`config.mk`:
```
export PLATFORM = asap7
export DESIGN_NAME = thumb_fetch_unpacker
export DESIGN_NICKNAME = d
export VERILOG_FILES = /design/src/rtl/thumb_pkg.sv /design/src/rtl/thumb_hw_queue.sv /design/src/rtl/thumb_fetch_unpacker.sv
export SDC_FILE = /design/constraint.sdc
export NUM_CORES = 1
export LEC_CHECK = 0
export BUFFER_PORTS_ARGS = -buffer_cell BUFx2_ASAP7_75t_R
export CORE_MARGIN = 1
export CORE_UTILIZATION = 40
export CORNER = WC
export CTS_CLUSTER_SIZE = 28
export DETAILED_ROUTE_END_ITERATION = 12
export HOLD_SLACK_MARGIN = 2.0
export PLACE_DENSITY = 0.72
export RECOVER_POWER = 100
export SKIP_CTS_REPAIR_TIMING = 1
export SYNTH_ARGS = -nofsm -noshare
export SYNTH_HDL_FRONTEND = slang
export SYNTH_SLANG_ARGS = --single-unit
```
`constraint.sdc`:
```
# times in ps, capacitances in fF
create_clock -name clk -period 830 [get_ports clk]
set_clock_uncertainty 5 [all_clocks]
set_input_delay 166 -clock clk [delete_from_list [all_inputs] [get_ports clk]]
set_output_delay 166 -clock clk [all_outputs]
set_load 2 [all_outputs]
```
`src/rtl/thumb_pkg.sv`:
```
// rtl/thumb_pkg.sv - shared types, BL/BLX decode constants and helpers for the Thumb fetch unpacker
package thumb_pkg;

   typedef logic [15:0] hw_t;

   localparam int DEFAULT_QDEPTH = 4;

   localparam logic [4:0] BL_PREFIX_MATCH = 5'b11110;
   localparam hw_t        BL_SUFFIX_MASK  = 16'hE800;
   localparam hw_t        BL_SUFFIX_MATCH = 16'hE800;

   localparam logic [31:0] PC_INC_SINGLE = 32'd2;
   localparam logic [31:0] PC_INC_PAIR   = 32'd4;

   typedef enum logic [1:0] {
      ST_EMPTY,
      ST_PARTIAL,
      ST_READY
   } state_t;

   function automatic logic is_prefix(input hw_t hw);
      return hw[15:11] == BL_PREFIX_MATCH;
   endfunction

   function automatic logic is_suffix(input hw_t hw);
      return (hw & BL_SUFFIX_MASK) == BL_SUFFIX_MATCH;
   endfunction

endpackage

```
`src/rtl/thumb_hw_queue.sv`:
```
// rtl/thumb_hw_queue.sv - halfword circular FIFO, 2-wide write, 3-deep peek, pop-1/pop-2, clear
module thumb_hw_queue
   import thumb_pkg::*;
#(
   parameter int  QDEPTH = DEFAULT_QDEPTH,
   localparam int PW     = $clog2(QDEPTH),
   localparam int CW     = PW + 1
) (
   input  logic            clk,
   input  logic            rst,
   input  logic            clear,
   input  logic [1:0]      push_num,
   input  hw_t  [1:0]      push_data,
   input  logic [1:0]      pop_num,
   output hw_t  [2:0]      peek,
   output logic [CW-1:0]   count
);

   hw_t           mem [QDEPTH];
   logic [PW-1:0] rd_ptr;
   logic [PW-1:0] wr_ptr;

   always_ff @(posedge clk or posedge rst) begin
      if (rst) begin
         rd_ptr <= '0;
         wr_ptr <= '0;
         count  <= '0;
      end else if (clear) begin
         rd_ptr <= '0;
         wr_ptr <= '0;
         count  <= '0;
      end else begin
         wr_ptr <= wr_ptr + PW'(push_num);
         rd_ptr <= rd_ptr + PW'(pop_num);
         count  <= count + CW'(push_num) - CW'(pop_num);
      end
   end

   // Storage needs no reset: count gates every consumer of the contents.
   always_ff @(posedge clk) begin
      if (!clear) begin
         if (push_num != 2'd0) mem[wr_ptr] <= push_data[0];
         if (push_num == 2'd2) mem[wr_ptr + PW'(1)] <= push_data[1];
      end
   end

   always_comb begin
      peek = '0;
      for (int k = 0; k < 3; k++) begin
         peek[k] = mem[rd_ptr + PW'(k)];
      end
   end

endmodule

```
`src/rtl/thumb_fetch_unpacker.sv`:
```
// rtl/thumb_fetch_unpacker.sv - splits fetch words into Thumb instructions, merging BL/BLX pairs
module thumb_fetch_unpacker
   import thumb_pkg::*;
#(
   parameter int          QDEPTH   = DEFAULT_QDEPTH,
   parameter logic [31:0] RESET_PC = 32'h0000_0000
) (
   input  logic        clk,
   input  logic        rst,
   input  logic        flush,
   input  logic [31:0] flush_pc,
   input  logic        fetch_valid,
   output logic        fetch_ready,
   input  logic [31:0] fetch_data,
   output logic        out_valid,
   input  logic        out_ready,
   output logic [31:0] out_code,
   output logic        out_pair,
   output logic [31:0] out_pc
);

   localparam int CW = $clog2(QDEPTH) + 1;

   state_t        state;
   state_t        state_next;
   logic [31:0]   pc_r;
   logic          drop_first;
   logic [CW-1:0] count;
   logic [CW-1:0] remain;
   logic [CW-1:0] count_next;
   hw_t  [2:0]    peek;
   hw_t  [1:0]    push_data;
   hw_t           next_head;
   logic [1:0]    push_num;
   logic [1:0]    pop_num;
   logic          accept;
   logic          pair;
   logic          handshake;

   thumb_hw_queue #(.QDEPTH(QDEPTH)) u_queue (
      .clk       (clk),
      .rst       (rst),
      .clear     (flush),
      .push_num  (push_num),
      .push_data (push_data),
      .pop_num   (pop_num),
      .peek      (peek),
      .count     (count)
   );

   assign fetch_ready  = !flush && ((CW'(QDEPTH) - count) >= CW'(2));
   assign accept       = fetch_valid && fetch_ready;
   assign push_num     = !accept ? 2'd0 : (drop_first ? 2'd1 : 2'd2);
   assign push_data[0] = drop_first ? fetch_data[31:16] : fetch_data[15:0];
   assign push_data[1] = fetch_data[31:16];
   assign pair         = is_prefix(peek[0]) && (count >= CW'(2)) && is_suffix(peek[1]);
   assign out_pc       = pc_r;

   // Next state looks ahead at the head the queue will present after this cycle's pop/push.
   always_comb begin
      out_valid  = (state == ST_READY) && !flush;
      handshake  = out_valid && out_ready;
      pop_num    = !handshake ? 2'd0 : (pair ? 2'd2 : 2'd1);
      out_pair   = 1'b0;
      out_code   = '0;
      if (out_valid) begin
         out_pair = pair;
         out_code = pair ? {peek[0], peek[1]} : {16'h0000, peek[0]};
      end
      remain     = count - CW'(pop_num);
      count_next = remain + CW'(push_num);
      if (remain == '0)          next_head = push_data[0];
      else if (pop_num == 2'd2)  next_head = peek[2];
      else if (pop_num == 2'd1)  next_head = peek[1];
      else                       next_head = peek[0];
      state_next = ST_READY;
      if (flush || count_next == '0) begin
         state_next = ST_EMPTY;
      end else if (count_next == CW'(1) && is_prefix(next_head)) begin
         state_next = ST_PARTIAL;
      end
   end

   always_ff @(posedge clk or posedge rst) begin
      if (rst) begin
         state      <= ST_EMPTY;
         pc_r       <= RESET_PC & ~32'h1;
         drop_first <= RESET_PC[1];
      end else begin
         state <= state_next;
         if (flush) begin
            pc_r       <= flush_pc & ~32'h1;
            drop_first <= flush_pc[1];
         end else begin
            if (handshake) pc_r <= pc_r + (pair ? PC_INC_PAIR : PC_INC_SINGLE);
            if (accept)    drop_first <= 1'b0;
         end
      end
   end

endmodule
```
==> qor.csv, run 1 <==
stage,metric,value,unit
outcome,status,finished clean,
timing,Final Hold Fails,0,
logic_synthesis,Syn Inst Count,844,
critical_path,Worst EP arrival,650,ps
floorplan,Die H,18.4,um
pwr,fraction of power spent switching nets,0.369,
logic_synthesis,adder-cell share of the synthesized area,0.00191,
floorplan,core region area,264,um^2
clocking,clock latency on the worst-skew pair,106,ps
critical_path,CP Launch Type,flop,
placed_design,HPWL after detailed placement,1.86,mm
placed_design,port buffer count,132,
global_route,grt M4 use,0.0268,
critical_path,Crit. End Element,output port,
layout,fin util,0.463,
placed_design,Placed Area,118,um^2
timing,Rel. slew slack,0.284,
logic_synthesis,Synth Warn #,1,
logic_synthesis,sequential share of the synthesized area,0.319,
critical_path,required time worst endpoint,659,ps
timing,crit path time final,821,ps
critical_path,CP Max Fanout,12,
floorplan,die area,337,um^2
logic_synthesis,Yosys top cell by area,DFFHQNx1,
layout,fill count,1343,
timing,RSZ-0062 raised after global routing,yes,
layout,Antenna Cells,0,
critical_path,Crit. Startpoint,u_queue.rd_ptr[1],
layout,synthesis-to-layout area growth,14.1,%
clocking,Clock Pin Slew Worst Setup and Hold Paths,55,ps
pwr,Clk pwr share,0.154,
clocking,CTS Sinks,105,
logic_synthesis,top_reg_cell synth,DFFHQNx1,
routing,First-pass DRT Iterations,4,
routing,initial DRC count,322,
routing,post-route ant nets,0,
floorplan,Rows,60,
logic_synthesis,"Distinct cells, synth",41,
clocking,Inserted Clock Buffers,9,
global_route,M2 Use GR,0.218,
logic_synthesis,Synth Cell Area,107,um^2
timing,count of pins over their slew limit,0,
global_route,GRT Util Overall,0.0885,
clocking,CTS HTree Levels,3,
floorplan,Starting Density,0.406,
global_route,GR Overflow Total,0,
logic_synthesis,simple-gate share of the synthesized area,0.241,
critical_path,WS Path Type,flop to output port,
pwr,Net Sw Power,0.176,mW
logic_synthesis,synthesized area per cell,0.127,um^2
timing,crit share post-route,0.989,
global_route,GR peak layer,M2,
pwr,Power Total,0.478,mW
layout,fraction of layout cells with a size suffix above 1,0.391,
worst_hold_path,worst hold start,u_queue.mem[1][9],
logic_synthesis,Compound-Gate Fraction of Synth Area,0.305,
layout,fin nets,1049,
global_route,number of global-route vias before repair,7276,
timing,Tightest Pin Transition,229,ps
routing,# DRC,0,
timing,setup violators final,0,
clocking,CTS max path bufs,2,
timing,Min Hold Slack,70.5,ps
critical_path,worst r2r src,u_queue.rd_ptr[1],
logic_synthesis,async set-or-reset flop fraction in the synthesized netlist,0.390,
logic_synthesis,Synth Register Bits,105,
logic_synthesis,xor/xnor share of the synthesized area,0.0452,
global_route,M3 usage,0.170,
worst_hold_path,Hold Path Depth,1,
routing,Routed WL per cell,2.32,um
pwr,Peak VDD IR,1480,uV
pwr,Cell Int Power,0.301,mW
clocking,root buffer cell,BUFx4,
layout,post-route cell area,122,um^2
floorplan,Die X-Extent,18.4,um
pwr,PD cells,3910,mW/mm^2
routing,Vias/cell,7.58,
pwr,Logic pwr share,0.401,
floorplan,IO Count,136,
logic_synthesis,largest family of logic cells by synthesized area,compound AO/OA/AOI/OAI gates,
worst_hold_path,Worst Hold Class,flop to flop,
placed_design,final RePlAce weighted congestion,0.544,
routing,Total Wirelength,2.56,mm
logic_synthesis,synth top area cells,"DFFHQNx1, DFFASRHQNx1, OA211x2",
placed_design,placed cells,1080,
logic_synthesis,Yosys top cell area share,0.174,
global_route,global-route wire length before repair,3.88,mm
layout,final instance count without filler cells,1104,
clocking,TritonCTS clock tree,done,
critical_path,reg2reg path depth,12,
pwr,Pleak,1340,nW
timing,fmax,1220,MHz
routing,via count,8371,
job,max cap viols,0,
pwr,sequential power share,0.445,
global_route,largest net degree at the start of global routing,37,
[final cells by class]
cell class	instances	area [um^2]	share of cell area
multi-input combinational	582	63.7	0.521
sequential	105	34.2	0.280
timing repair buffer	160	12.7	0.104
inverter	78	3.50	0.0286
tap	120	3.50	0.0286
tie	43	1.88	0.0154
clock inverter	6	1.68	0.0137
clock buffer	10	1.12	0.00919
[through the flow]
step	TNS (ps)	setup WS, ps
floorplan	0	28.7
finish	0	9.33
detailed placement	0	69.5
global placement	0	75.5
CTS	-489	-37.7
global route	-26.3	-5.20
[final timing paths]
| kind | endpoint | slack, ps |
|---|---|---|
| max in group asynchronous | u_queue.count[1] | 563 |
| worst min-delay path | u_queue.mem[1][9] | 70 |
| worst max register to register | out_pc[21] | 45 |
| worst max-delay path | out_code[5] | 9 |
| min in group asynchronous | state[1] | 72 |
| worst min register to register | u_queue.mem[1][9] | 70 |
[metal layers]
layer | wire length (um) | part of all wire
M2 | 1010 | 0.40
M3 | 1210 | 0.47
M4 | 271 | 0.11
M5 | 67 | 0.026
M6 | 0 | 0
M7 | 0 | 0
[cell usage in the layout (no fill, tap or decap), types with 27 or more instances in the layout]
master	count
BUFx2	142
AO21x1	76
INVx1	74
NAND2x1	68
DFFHQNx1	64
AND2x2	61
OA211x2	59
DFFASRHQNx1	41
TIEHIx1	41
AO221x1	36
AND3x1	36
NOR2x1	36
AOI21x1	29
OA21x2	27
[power by group through the flow]
| stage | clock (mW) | combinational [mW] | sequential [mW] |
|---|---|---|---|
| 6_report | 0.0736 | 0.192 | 0.213 |
| 3_3_place_gp | 0 | 0.185 | 0.216 |
| 5_1_grt | 0.0778 | 0.202 | 0.215 |
| 4_1_cts | 0.0743 | 0.188 | 0.212 |
| 3_5_place_dp | 0 | 0.187 | 0.216 |
| 2_1_floorplan | 0 | 0.164 | 0.208 |
[synthesized netlist by cell type (2+ instances only)]
cell type	n
AO21x1	76
INVx1	76
BUFx2	73
NAND2x1	68
DFFHQNx1	64
AND2x2	61
OA211x2	59
DFFASRHQNx1	41
AND3x1	36
AO221x1	36
NOR2x1	36
AOI21x1	29
OA21x2	27
OR2x2	20
OR3x1	20
AO211x2	16
OR4x1	13
XNOR2x1	13
XNOR2x2	13
OR5x1	11
AOI211x1	10
AND4x1	7
OAI21x1	6
AND5x1	5
BUFx3	3
NAND3x1	3
XOR2x2	3
AO22x1	2
AOI22x1	2
BUFx6f	2
INVx2	2
NOR3x1	2
[critical path: stages (launching register included)]
cell and delay, ps:
DFFASRHQNx1 119, BUFx6f 46, OR3x1 42, OA211x2 58
AO221x1 61, OR4x2 86, OR2x2 43, OA211x2 57
BUFx6f 31
[state kept, by name, summed over array words and instances, names as in the netlist]
| register | cells |
|---|---|
| u_queue.mem | 64 |
| out_pc | 31 |
| u_queue.count | 3 |
| state | 2 |
| u_queue.rd_ptr | 2 |
| u_queue.wr_ptr | 2 |
| drop_first | 1 |
[cells by family after synthesis]
logic type,Yosys count
xor gates and xnor gates,29
and+or+nand+nor,282
adders and majority gates,1
buffers and inverters,156
other,2
AOI/OAI and AO/OA,269
DFF,105
Power figures use the tool's default switching activity.
==> run 2, diff against run 1 <==
--- a/config.mk
+++ b/config.mk
@@ -12,9 +12,11 @@
 export CTS_CLUSTER_SIZE = 28
 export DETAILED_ROUTE_END_ITERATION = 12
 export HOLD_SLACK_MARGIN = 2.0
-export PLACE_DENSITY = 0.72
+export PLACE_DENSITY = 0.65
 export RECOVER_POWER = 100
 export SKIP_CTS_REPAIR_TIMING = 1
 export SYNTH_ARGS = -nofsm -noshare
 export SYNTH_HDL_FRONTEND = slang
+export SYNTH_HIERARCHICAL = 1
+export SYNTH_MINIMUM_KEEP_SIZE = 0
 export SYNTH_SLANG_ARGS = --single-unit
==> run 2 against run 1 <==
- the run now ends with max-slew violations unresolved
- synthesized area is 11% higher
- sequential cell count stayed put
- non-clock buffer count is 19 higher
- cell count is 16% higher
==> qor.csv, run 2 <==
stage,metric,value,unit
clocking,CTS HTree Levels,3,
pwr,Peak VDD IR,1440,uV
routing,Total Wirelength,2.78,mm
layout,Top reg by flops,u_queue/mem,
critical_path,CP Launch Type,flop,
outcome,status,"finished, violations left",
clocking,Clock Pin Slew Worst Setup and Hold Paths,51,ps
routing,# DRC,0,
floorplan,Die X-Extent,19.3,um
global_route,number of global-route vias before repair,8085,
floorplan,die area,371,um^2
logic_synthesis,Synth Cell Area,119,um^2
clocking,TritonCTS clock tree,done,
floorplan,Starting Density,0.407,
layout,Antenna Cells,0,
floorplan,IO Count,136,
routing,First-pass DRT Iterations,4,
global_route,GR Overflow Total,0,
clocking,Inserted Clock Buffers,9,
placed_design,port buffer count,132,
timing,count of pins over their slew limit,35,
timing,crit share post-route,0.997,
critical_path,CP max stage cell,DFFASRHQNx1,
timing,Tightest Pin Transition,477,ps
logic_synthesis,Synth Warn #,33,
critical_path,R2R setup slack,55,ps
clocking,CTS max path bufs,2,
timing,Final Hold Fails,0,
worst_hold_path,Worst Hold Class,input pin to async pin,
global_route,global-route wire length before repair,4.17,mm
critical_path,Crit. End Element,output port,
critical_path,Worst EP arrival,656,ps
global_route,largest net degree at the start of global routing,41,
routing,initial DRC count,229,
timing,setup violators final,0,
critical_path,WS Path Type,flop to output port,
layout,fraction of layout cells with a size suffix above 1,0.403,
placed_design,final RePlAce weighted congestion,0.592,
layout,synthesis-to-layout area growth,12.6,%
critical_path,CP peak stage delay,102,ps
layout,fill count,1544,
clocking,clock latency on the worst-skew pair,104,ps
outcome,failing checks,max-slew violations,
pwr,Pleak,1590,nW
job,max cap viols,0,
clocking,CTS Sinks,105,
layout,area taken by multi-input logic gates,71.7,um^2
timing,crit path time final,827,ps
critical_path,reg2reg path depth,14,
clocking,root buffer cell,BUFx4,
critical_path,CP Max Fanout,6,
critical_path,CP Cell Sequence,BUFx3 > BUFx6f > BUFx3 > OA211x2 > AO21x1 > AND3x1 > AND4x2 > BUFx3 > NAND2x2 > BUFx6f > AO21x1 > AND2x2 > BUFx6f,
pwr,Power Total,0.557,mW
placed_design,HPWL after detailed placement,2.16,mm
layout,fin nets,1217,
routing,via count,9288,
critical_path,worst r2r src,u_queue/rd_ptr[0],
placed_design,Placed Area,128,um^2
routing,Vias/cell,7.28,
routing,Routed WL per cell,2.18,um
floorplan,core region area,293,um^2
critical_path,required time worst endpoint,659,ps
floorplan,Die H,19.3,um
critical_path,R2R Path End,u_queue/count[2],
routing,post-route ant nets,0,
global_route,GRT Util Overall,0.0875,
timing,Rel. slew slack,-0.492,
layout,Reg area,34.2,um^2
timing,fmax,1210,MHz
layout,post-route cell area,134,um^2
timing,RSZ-0062 raised after global routing,yes,
logic_synthesis,synthesized area per cell,0.119,um^2
pwr,PD cells,4150,mW/mm^2
layout,number of flip-flops in the largest register,64,
logic_synthesis,Syn Inst Count,1004,
floorplan,Rows,63,
timing,Final TNS setup,0,ps
layout,most frequent cells in the layout,"BUFx2, AO21x1, INVx1",
layout,"most common cell after layout, fill and taps aside",BUFx2,
[run 2: worst max-delay path, delay by kind of cell (launching register included)]
family / cells / cell delay [ps]
buffers and inverters: 6 / 196
and+or+nand+nor: 4 / 157
DFF: 1 / 102
AOI/OAI and AO/OA: 3 / 95
[run 2: power by group]
part / switching, mW / internal, mW
sequential: 0.0396 / 0.178
combinational: 0.123 / 0.147
clock: 0.0463 / 0.0212
total: 0.209 / 0.346
[run 2: layer usage]
layer	GRT usage	vias to the layer above	wire length, um
M2	0.221	5007	1180
M1	-	3706	-
M3	0.162	507	1260
M5	0.0174	0	58
M6	0	0	0
M4	0.0279	68	284
M7	0	-	0
[run 2: per-stage QoR]
step	setup slack, ps	utilization	cells	hold slack (ps)
after floorplan	17.2	-	1044	70.6
after global placement	33.6	0.437	1241	73.9
after detailed placement	25.4	0.437	1241	74.8
after CTS	-96.9	0.446	1257	70.1
after global routing	-18.0	0.459	1276	65.5
final	2.81	0.459	1276	68.2
[run 2: area by class of cell]
type,count,area share
clock buffers,9,0.00684
clock inverters,7,0.0120
inverters,118,0.0397
multi-input cells,689,0.534
flip-flops and latches,105,0.255
well taps,126,0.0273
tie cells,43,0.0140
repair buffers,179,0.111
[run 2: worst max-delay path by stage]
stage / start / to / slack (ps) / depth (start not counted)
after floorplan: u_queue/rd_ptr[0] / u_queue/count[2] / 17 / 16
after global placement: u_queue/rd_ptr[0] / out_code[26] / 34 / 11
after detailed placement: u_queue/rd_ptr[0] / out_code[26] / 25 / 11
after CTS: u_queue/rd_ptr[0] / out_code[26] / -97 / 11
after global routing: u_queue/rd_ptr[0] / out_code[10] / -18 / 13
final: u_queue/rd_ptr[0] / out_code[10] / 3 / 13
